===== config.mk =====
export PLATFORM = ihp-sg13g2
export DESIGN_NAME = fifo_spi_tx
export DESIGN_NICKNAME = d
export VERILOG_FILES = /design/src/rtl/fifo_spi_tx.sv
export SDC_FILE = /design/constraint.sdc
export NUM_CORES = 1
export LEC_CHECK = 0
export ABC_AREA = 1
export BUFFER_PORTS_ARGS = -buffer_cell sg13g2_buf_2
export CORE_ASPECT_RATIO = 0.7
export CORE_MARGIN = 35
export CORE_UTILIZATION = 55
export CTS_CLUSTER_SIZE = 6
export DETAILED_ROUTE_END_ITERATION = 7
export HOLD_SLACK_MARGIN = 0.02
export MAX_ROUTING_LAYER = Metal4
export PLACE_DENSITY = 0.91
export SLEW_MARGIN = 10
export SYNTH_ARGS = -nofsm -noshare
export SYNTH_HDL_FRONTEND = slang
export SYNTH_SLANG_ARGS = --single-unit

===== constraint.sdc =====
create_clock -name clk -period 1.9 [get_ports clk]
set_clock_uncertainty 0.15 [all_clocks]
set_input_delay 0.38 -clock clk [delete_from_list [all_inputs] [get_ports clk]]
set_output_delay 0.38 -clock clk [all_outputs]
set_load 0.1 [all_outputs]

===== src/rtl/fifo_spi_tx.sv =====
// fifo_spi_tx: prefetches one word from the SRAM FIFO into a holding buffer
// and serves it to the MCU over a SPI slave link (mode 0, MSB first). The
// buffer is released only when a complete DATA_W-bit frame has been clocked.
//
// Ports:
//   clk, rst_n          system clock, synchronous active-low reset
//   fifo_empty          FIFO holds no words
//   fifo_busy           FIFO busy; no read request is issued while high
//   fifo_data_out       FIFO read data, valid with fifo_data_r_rdy
//   fifo_data_r_rdy     one-cycle strobe qualifying fifo_data_out
//   fifo_re             one-cycle read request to the FIFO
//   spi_sclk/cs_n/mosi  asynchronous SPI inputs from the MCU (mosi unused)
//   spi_miso            serial data to the MCU
//   data_avail          holding buffer valid (MCU interrupt line)
//   underrun            sticky: a frame started with an empty buffer
//   rd_err              sticky: FIFO read timed out
//   words_sent          count of completed frames, wraps to 0
module fifo_spi_tx #(
   parameter int DATA_W      = 32,
   parameter int SYNC_STAGES = 2,
   parameter int RD_TIMEOUT  = 64
) (
   input  logic              clk,
   input  logic              rst_n,
   input  logic              fifo_empty,
   input  logic              fifo_busy,
   input  logic [DATA_W-1:0] fifo_data_out,
   input  logic              fifo_data_r_rdy,
   output logic              fifo_re,
   input  logic              spi_sclk,
   input  logic              spi_cs_n,
   input  logic              spi_mosi,
   output logic              spi_miso,
   output logic              data_avail,
   output logic              underrun,
   output logic              rd_err,
   output logic [15:0]       words_sent
);

   localparam int BIT_W = $clog2(DATA_W + 1);
   localparam int TMO_W = $clog2(RD_TIMEOUT + 1);
   localparam logic [BIT_W-1:0] LAST_BIT = BIT_W'(DATA_W - 1);
   localparam logic [BIT_W-1:0] FULL_CNT = BIT_W'(DATA_W);
   // The counter starts at 0 in the first wait cycle, so hitting this value
   // means RD_TIMEOUT cycles have elapsed since the read pulse at the
   // moment rd_err becomes visible.
   localparam logic [TMO_W-1:0] TMO_LAST = TMO_W'(RD_TIMEOUT - 2);

   typedef enum logic [1:0] {S_IDLE, S_REQ, S_WAIT, S_FULL} fetch_state_t;

   fetch_state_t state, next_state;

   logic [SYNC_STAGES-1:0] sclk_sync, cs_sync, mosi_sync;
   logic                   sclk_q, cs_q;
   logic                   sclk_s, cs_s;
   logic                   sclk_rise, sclk_fall, cs_fall, cs_rise, in_frame;
   logic                   unused_mosi;

   logic [DATA_W-1:0] buffer;
   logic [DATA_W-1:0] shift_reg;
   logic [BIT_W-1:0]  bit_cnt;
   logic [TMO_W-1:0]  tmo_cnt;
   logic              frame_ok;
   logic              consume;
   logic              tmo_hit;

   // ------------------------------------------------------------------
   // Input synchronisers and edge detection
   // ------------------------------------------------------------------
   // NOTE: every clocked register uses non-blocking assignment so all flops
   // sample the same pre-edge values regardless of statement order.
   always_ff @(posedge clk) begin
      if (!rst_n) begin
         sclk_sync <= '0;
         cs_sync   <= '1;
         mosi_sync <= '0;
         sclk_q    <= 1'b0;
         cs_q      <= 1'b1;
      end else begin
         sclk_sync <= {sclk_sync[SYNC_STAGES-2:0], spi_sclk};
         cs_sync   <= {cs_sync[SYNC_STAGES-2:0], spi_cs_n};
         mosi_sync <= {mosi_sync[SYNC_STAGES-2:0], spi_mosi};
         sclk_q    <= sclk_s;
         cs_q      <= cs_s;
      end
   end

   assign sclk_s      = sclk_sync[SYNC_STAGES-1];
   assign cs_s        = cs_sync[SYNC_STAGES-1];
   assign unused_mosi = mosi_sync[SYNC_STAGES-1];

   assign sclk_rise = sclk_s & ~sclk_q;
   assign sclk_fall = ~sclk_s & sclk_q;
   assign cs_fall   = ~cs_s & cs_q;
   assign cs_rise   = cs_s & ~cs_q;
   // Frame membership uses the delayed cs so an sclk edge arriving together
   // with cs rising still belongs to the frame that is closing.
   assign in_frame  = ~cs_q;

   assign consume = sclk_rise & in_frame & frame_ok & (bit_cnt == LAST_BIT);

   // ------------------------------------------------------------------
   // Fetch FSM
   // ------------------------------------------------------------------
   always_ff @(posedge clk) begin
      if (!rst_n) state <= S_IDLE;
      else        state <= next_state;
   end

   assign tmo_hit = (state == S_WAIT) && !fifo_data_r_rdy && (tmo_cnt == TMO_LAST);

   // NOTE: next_state is defaulted before the case so no path leaves it
   // unassigned, which would otherwise infer a latch.
   always_comb begin
      next_state = state;
      unique case (state)
         // data_avail is always low in S_IDLE, so only FIFO status gates a fetch.
         S_IDLE: if (!fifo_empty && !fifo_busy) next_state = S_REQ;
         S_REQ:  next_state = S_WAIT;
         S_WAIT: begin
            if (fifo_data_r_rdy) next_state = S_FULL;
            else if (tmo_hit)    next_state = S_IDLE;
         end
         S_FULL: if (consume) next_state = S_IDLE;
         default: next_state = S_IDLE;
      endcase
   end

   always_comb begin
      fifo_re    = (state == S_REQ);
      data_avail = (state == S_FULL);
   end

   // NOTE: the holding buffer is reset as well, so a word fetched before a
   // reset can never be served after it.
   always_ff @(posedge clk) begin
      if (!rst_n) begin
         tmo_cnt <= '0;
         buffer  <= '0;
         rd_err  <= 1'b0;
      end else begin
         if (state == S_REQ)       tmo_cnt <= '0;
         else if (state == S_WAIT) tmo_cnt <= tmo_cnt + TMO_W'(1);
         if ((state == S_WAIT) && fifo_data_r_rdy) buffer <= fifo_data_out;
         if (tmo_hit) rd_err <= 1'b1;
      end
   end

   // ------------------------------------------------------------------
   // SPI shift path
   // ------------------------------------------------------------------
   always_ff @(posedge clk) begin
      if (!rst_n) begin
         shift_reg  <= '0;
         bit_cnt    <= '0;
         frame_ok   <= 1'b0;
         underrun   <= 1'b0;
         words_sent <= '0;
      end else begin
         if (cs_fall) begin
            // Loading copies the buffer; the buffer itself is left intact so
            // an aborted frame can resend the same word.
            shift_reg <= data_avail ? buffer : '0;
            frame_ok  <= data_avail;
            bit_cnt   <= '0;
            if (!data_avail) underrun <= 1'b1;
         end else if (cs_rise) begin
            bit_cnt <= '0;
         end else if (in_frame) begin
            if (sclk_rise && (bit_cnt != FULL_CNT)) bit_cnt <= bit_cnt + BIT_W'(1);
            if (sclk_fall) shift_reg <= {shift_reg[DATA_W-2:0], 1'b0};
         end
         if (consume) words_sent <= words_sent + 16'd1;
      end
   end

   // Both current and delayed cs must be low: this hides the stale register
   // contents during the single cycle before the load takes effect.
   assign spi_miso = ~cs_s & ~cs_q & shift_reg[DATA_W-1];

endmodule


* Word level (Yosys, flattened, before mapping)
Cells that the tools add are included.
** Word-level totals
- Logic and storage cells :: 68
- Register bits after elaboration :: 104
- Input port bits :: 40
- Output and inout bits :: 21
** Operators by class
- Add/sub/neg operators :: 3
- Reduce and logical (&&, ||, !) cells :: 16
- Bitwise gates (word level) :: 15
- Muxes and demuxes :: 10
- Equality and inequality tests :: 11
** Operator list (count)
- 32-bit two-way mux :: 5
- 16-bit by 1-bit adder with 16-bit output (second input constant) :: 1
- 1-bit AND :: 9
- 2-bit two-way mux :: 4
- 2-bit one-hot mux with 4 select lines :: 1
- 7-bit by 1-bit adder with 7-bit output (second input constant) :: 1
- 7-bit by 6-bit == test with 1-bit output (second input constant) :: 1
- 6-bit by 1-bit adder with 6-bit output (second input constant) :: 1
- 6-bit by 5-bit == test with 1-bit output (second input constant) :: 1
- 6-bit inequality test (second input constant) :: 1
- 1-bit NOT :: 6
- 3-bit AND reduction :: 2
- 1-bit logical AND :: 5
- 2-bit == test (second input constant) :: 2
- 2-bit by 1-bit inequality test with 1-bit output (second input constant) :: 2
- 2-bit inequality test (second input constant) :: 2
- 2-bit AND reduction :: 2
- 1-bit logical NOT :: 3
- 3-bit inequality test (second input constant) :: 1
- 3-bit OR reduction :: 1
- 2-bit by 1-bit == test with 1-bit output (second input constant) :: 1
- 2-bit logical NOT :: 1
- 2-bit nonzero test :: 1
- 2-bit OR reduction :: 1

* Longest topological paths before layout
Gate-level depths: netlist of the first run.
- Word-level depth :: 7
- Gate-level depth with buffers :: 14
- Depth with buffers taken out :: 14

* Least setup slack after synthesis of the first run
Ideal clock, no wire load.
- Path kind :: flip-flop to flip-flop
- Start point :: register words_sent[3]
- End point :: register words_sent[15]
- Arrival time :: 1365 ps
- Library setup time :: 119 ps
- Slack :: 266 ps
- Period minus slack after synthesis :: 1634 ps
- Required time :: 1631 ps
- Buffers on the path :: 0
- Stages on the path, launching flop included :: 10
- Cells stage by stage :: dfrbpq_1 > nand2_1 > inv_1 > nand2_1 > nor2_2 > nand4_1 > nor3_2 > nand3_1 > nand2b_2 > nor2b_2
** On the way
- Word-level cells in the longest chain between the ends :: 1
** RTL lines
- start: declaration :: RTL line 37 : output logic [15:0] words_sent
- start signal: assignment :: RTL line 173 : if (consume) words_sent <= words_sent + 16'd1;
- 16-bit by 1-bit adder with 16-bit output :: RTL line 173
Every way passes these cells.
A chain may end at the register's enable or synchronous reset.

* Final worst setup path of the first run
- Start point :: register cs_q
- End point :: register shift_reg[10]
** On the way
- Word-level cells in the longest chain between the ends :: 4
- Elaborated cells on any way between the ends :: 8
- Classes of those cells :: eq/ne (2); mux (1); bitwise (3); reduce/logical (2)
** RTL lines
- start: declaration :: RTL line 54 : logic sclk_q, cs_q;
- start signal: assignment :: RTL line 84 : cs_q <= cs_s;
- 1-bit NOT :: RTL line 95 : assign cs_rise = cs_s & ~cs_q;
- 1-bit AND :: RTL line 95
- 2-bit inequality test (no source line)
- 3-bit AND reduction (no source line)
- end signal: assignment :: RTL line 163 : shift_reg <= data_avail ? buffer : '0;
- end signal: assignment :: RTL line 171 : if (sclk_fall) shift_reg <= {shift_reg[DATA_W-2:0], 1'b0};
- end: declaration :: RTL line 60 : logic [DATA_W-1:0] shift_reg;
Several ways; a longest one is shown, not always the timed one.

==> results of run 1 <==
-- cells in the mapped netlist (all sizes together) --
library cell	count
a21oi	67
a221oi	1
a22oi	32
and2	3
and3	2
buf	30
dfrbpq	104
inv	71
nand2	32
nand2b	4
nand3	9
nand4	4
nor2	46
nor2b	12
nor3	28
nor4	1
o21ai	67
tiehi	1
xor2	1
-- logic make-up after synthesis --
family	after synthesis
other cells	1
simple gates	141
compound gates	167
flops	104
buf+inv	101
xor+xnor	1
-- path summary, 6_finish.rpt --
path                                    from            end  slack, ns  cells past startpoint
worst min-delay path                spi_sclk   sclk_sync[0]       0.08                      3
worst min register to register  sclk_sync[0]   sclk_sync[1]       0.11                      2
worst max register to register          cs_q  shift_reg[10]       0.30                      8
worst max-delay path                    cs_q  shift_reg[10]       0.30                      8
-- worst min-delay path, cell delays in order --
cell and delay (ns):
buf_2 0.06, nand2_1 0.03, inv_1 0.03
-- metrics by stage --
| step | utilization | hold WS, ns | power, mW | setup slack (ns) | std cells |
|---|---|---|---|---|---|
| 2_1_floorplan | - | 0.0912 | 3.67 | 0.266 | 618 |
| 3_3_place_gp | 0.681 | 0.0992 | 3.81 | 0.356 | 694 |
| 3_5_place_dp | 0.681 | 0.0980 | 3.84 | 0.282 | 694 |
| 4_1_cts | 0.735 | 0.0691 | 5.76 | 0.308 | 719 |
| 5_1_grt | 0.735 | 0.0721 | 5.92 | 0.153 | 719 |
| 6_report | 0.735 | 0.0822 | 5.76 | 0.296 | 719 |
-- power by group --
| part | total [mW] | switching [mW] | internal [mW] |
|---|---|---|---|
| registers | 3.35 | 0.100 | 3.25 |
| clock network | 1.91 | 0.642 | 1.27 |
| logic | 0.491 | 0.329 | 0.162 |
-- layout make-up --
type / count / area (sq um) / area share
sequential: 104 / 5090 / 0.474
multi-input combinational: 309 / 2830 / 0.263
timing repair buffer: 106 / 891 / 0.0828
tie: 104 / 755 / 0.0702
clock buffer: 17 / 749 / 0.0697
inverter: 71 / 397 / 0.0369
clock inverter: 8 / 43.5 / 0.00405
-- per-layer routing --
| layer | vias up | wire length (microns) |
|---|---|---|
| Metal1 | 2113 | - |
| Metal2 | 1924 | 10400 |
| Metal3 | 178 | 6760 |
| Metal4 | 0 | 1060 |
| Metal5 | - | 0 |
-- layout by cell type, fill, tap and decap left out, drive strengths merged --
master	instances
a21oi	67
tiehi	104
a221oi	1
nor3	28
o21ai	67
xor2	1
nand3	9
nand4	4
nor4	1
a22oi	32
nand2	32
inv	79
and2	3
nand2b	4
dfrbpq	104
and3	2
nor2b	12
nor2	46
buf	123
==> results.cfg, run 1 <==
[global_routing]
metal3_usage = 0.0860
antenna_found_initial = 0
grt_overflow = 0
top_usage_layer = Metal2
grt.total_usage = 0.0863
gr-usage-metal2 = 0.170
metal4_usage = 0.00300
grt_max_degree = 17
grt_pass1_vias = 4165
grt_first_pass_wirelength_microns = 28100

[finish]
nets = 753
diodes = 0
area_growth_syn_to_layout_pct = 25.8
final_cell_area_sq_mm = 0.0108
drive_gt1_frac = 0.145
n_fill_cell = 611

[cts]
ctsResizeCount = 0
cts_setup_buffers = 0
clock-sinks = 104
cts_hold_buf = 0
root_buffer = buf_8
clock_tree.buffer_depth = 2
cts_tree = done
htree_levels = 4
path_clk_slew_ns = 0.03
clock_latency_ns = 0.30
numCtsBuffers = 17

[yosys]
avgSynthCellArea_sq_um = 16.6
synth_mux_area_frac = 0
syn_area_sq_mm = 0.00855
yosys.area.top_type = dfrbpq_1
yosysWarnings = 1
synth_area_leaders = dfrbpq_1, a21oi_1, o21ai_1
netlist.area_leader.share = 0.596
synthXorXnorAreaFrac = 0.00170
yosys.area_share.simple = 0.144
synth_cell_types = 27
ys_ff_latch = 104
syn_inst = 515
synth_comb_area_leader = compound AO/OA/AOI/OAI gates
synth-seq-area-share = 0.596
synth-compound-area-share = 0.185

[place]
post-dp-hpwl_microns = 13200
gp_congestion = 0.605
numPortBuffers = 59
placed_area_sq_mm = 0.00996

[setup_path]
critPathLaunchType = register
critical_path_buf_inv_count = 4
cp-end-kind = register
cp.required_ns = 1.92
critPathMaxFanout = 8
path_class = reg2reg
crit_slowest_cell = buf_1
critPathTopFamily = buffers and inverters
max_stage_delay_ns = 0.22
crit_arrival_ns = 1.62
crit_chain = inv_1 > nor2_1 > inv_1 > nor2_1 > buf_1 > buf_1 > a22oi_1 > a21oi_1

[sta]
drv_fanout = 1
fmaxAchievable_mhz = 623
setup_tns_ns = 0
worst_pin_slew_ns = 0.365
rsz0062_at_grt = false
hold_violations = 0
fin_crit_sh = 0.844
setup_violations = 0
slew_violations = 0
maxSlewHeadroom = 0.854
period_minus_slack_ns = 1.60

[route]
wirelength_microns = 18200
ant_nets = 0
viasPerCell = 5.86
drc = 0
drt-wirelength-per-cell_microns = 25.3
firstDrtPassIters = 5
vias = 4215
drt_iter0_drc = 263

[floorplan]
num_tap_cells = 0
num_io_pins = 61
die_y_microns = 174
die_w_microns = 219
design.core.area_sq_mm = 0.0146
rows = 26
start_util = 0.585
die_area_sq_mm = 0.0382

[outcome]
violations = fanout limit
outcome = finished with violations

[power_and_ir_drop]
ir_drop_mv = 6.42
power_density_mw_per_mm2 = 535
p_leak_nw = 313

[flow_run]
maxCapViolCount = 0

[min_path]
worstHoldPathType = in2reg
(Power assumes the default switching activity.)
==> run 2, diff against run 1 <==
- ABC_AREA: 1 -> 0
- PLACE_DENSITY: 0.91 -> 0.9
- clock period: 1.9 -> 1.6 ns (I/O delays scaled with it)
==> results.cfg, run 2 <==
[sta]
drv_fanout = 1
fin_crit_sh = 0.945
worst_pin_slew_ns = 0.314
slew_violations = 0
period_minus_slack_ns = 1.51
hold_violations = 0
rsz0062_at_grt = false
setup_tns_ns = 0
setup_violations = 0
maxSlewHeadroom = 0.875
fmaxAchievable_mhz = 662

[min_path]
worstHoldPathType = in2reg
min_path_cells = 3

[finish]
nets = 772
area_growth_syn_to_layout_pct = 24.6
drive_gt1_frac = 0.129
regArea_sq_mm = 0.00510
final_common_cell = tiehi
fin_util = 0.725
multi_input_area_sq_mm = 0.00354
n_fill_cell = 666
diodes = 0
final_cell_mix = tiehi, dfrbpq_1, buf_2

[route]
drc = 0
wirelength_microns = 19500
firstDrtPassIters = 4
viasPerCell = 6.11
drt_iter0_drc = 262
ant_nets = 0
vias = 4507
drt-wirelength-per-cell_microns = 26.4

[power_and_ir_drop]
ir_drop_mv = 4.39
p_switching_mw = 1.02
power_frac_clock = 0.361
power_density_mw_per_mm2 = 552
p_leak_nw = 345
pwr-share-seq = 0.584
combPwrFrac = 0.055
intPower_mw = 5.27
p_sw_frac = 0.163

[cts]
path_clk_slew_ns = 0.03
cts_tree = done
cts_setup_buffers = 0
htree_levels = 4
root_buffer = buf_8
numCtsBuffers = 17
ctsResizeCount = 0
clock_tree.buffer_depth = 2
clock-sinks = 104
cts_hold_buf = 1
clock_latency_ns = 0.29

[yosys]
ys_ff_latch = 104
ys.flop_type = dfrbpq_1
syn_inst = 531
netlist_top_cells_count = dfrbpq_1, nor2_1, a21oi_1
yosysWarnings = 1
synth-seq-area-share = 0.557
yosysMostFrequentCell = dfrbpq_1
netlist.area_leader.share = 0.557
yosys.area.top_type = dfrbpq_1
synth_area_leaders = dfrbpq_1, a221oi_1, nor2_1
synth_cell_types = 32
avgSynthCellArea_sq_um = 17.2
syn_area_sq_mm = 0.00915

[setup_path]
rr_worst_depth = 6
critPathMaxFanout = 8
path_class = reg2reg
crit_arrival_ns = 1.54
cp.required_ns = 1.62
critPathLaunchType = register
cp-end-kind = register

[floorplan]
die_y_microns = 178
start_util = 0.582
die_area_sq_mm = 0.0399
num_io_pins = 61
design.core.area_sq_mm = 0.0157
num_tap_cells = 0
die_w_microns = 224
rows = 27

[global_routing]
grt_max_degree = 17
grt.total_usage = 0.0900
grt_pass1_vias = 4570
grt_first_pass_wirelength_microns = 30700
grt_overflow = 0
antenna_found_initial = 0

[place]
gp_congestion = 0.619
post-dp-hpwl_microns = 14700
numPortBuffers = 59

[outcome]
outcome = finished with violations
violations = fanout limit

[flow_run]
maxCapViolCount = 0
## run 2: cell count changes after synthesis, sizes merged, moves of 10 or more
cell / before / now
mux2: 0 / 15
inv: 71 / 13
a22oi: 32 / 1
and2: 3 / 18
a221oi: 1 / 31
nor2: 46 / 62
nand2: 32 / 42
nor3: 28 / 43
nand3: 9 / 42
a21oi: 67 / 45
buf: 30 / 51
o21ai: 67 / 7
## run 2: metal layers
metal	vias up	part of all wire	wire, microns	track usage
Metal4	0	0.050	976	0.00404
Metal5	-	0	0	-
Metal1	2241	-	-	-
Metal2	2091	0.56	11000	0.178
Metal3	175	0.39	7520	0.0886
## run 2: worst paths after layout
check / from / to / slack, ns
max: bit_cnt[1] / words_sent[8] / 0.09
min: fifo_data_out[5] / buffer[5] / 0.05
max reg2reg: bit_cnt[1] / words_sent[8] / 0.09
min reg2reg: sclk_sync[0] / sclk_sync[1] / 0.12
## run 2: cell families (layout without fill, tap and decap cells)
group	after synthesis	in the layout	share of synthesized area
other cells	1	104	0.000793
simple gates	252	252	0.240
mux	15	15	0.0297
buf+inv	65	169	0.0557
flops	104	104	0.557
xor+xnor	8	8	0.0127
compound gates	86	86	0.105
## run 2: layout make-up
cell class                      count  share of cell area
Sequential cell                   104               0.447
Clock buffer                       17              0.0657
Clock inverter                      8             0.00382
Timing Repair Buffer              131               0.101
Tie cell                          104              0.0662
Inverter                           13             0.00621
Multi-Input combinational cell    361               0.310
## run 2: critical path: stages (launching register included)
cell      delay [ns]
dfrbpq_1        0.23
nand3_1         0.14
or3_1           0.22
buf_1           0.19
buf_1           0.11
nor3_1          0.15
mux2_1          0.20
## run 2: metrics by stage
step | std cells | instance area [sq um] | power (mW) | worst slack (ns) | hold slack, ns
global route | 738 | 11400 | 6.45 | 0.00163 | 0.0278
detailed placement | 712 | 10600 | 4.03 | 0.140 | 0.111
floorplan | 634 | 9900 | 3.91 | 0.000241 | 0.0990
finish | 738 | 11400 | 6.29 | 0.0885 | 0.0522
global placement | 712 | 10600 | 4.01 | 0.231 | 0.104
CTS | 738 | 11400 | 6.32 | 0.112 | 0.0335
## run 2: power groups by stage
| stage | Clock (mW) | Sequential (mW) | Combinational, mW |
|---|---|---|---|
| after floorplan | 0 | 3.69 | 0.221 |
| after global placement | 0 | 3.70 | 0.314 |
| after detailed placement | 0 | 3.70 | 0.331 |
| after CTS | 2.30 | 3.67 | 0.340 |
| after global routing | 2.39 | 3.68 | 0.383 |
| final | 2.27 | 3.67 | 0.348 |
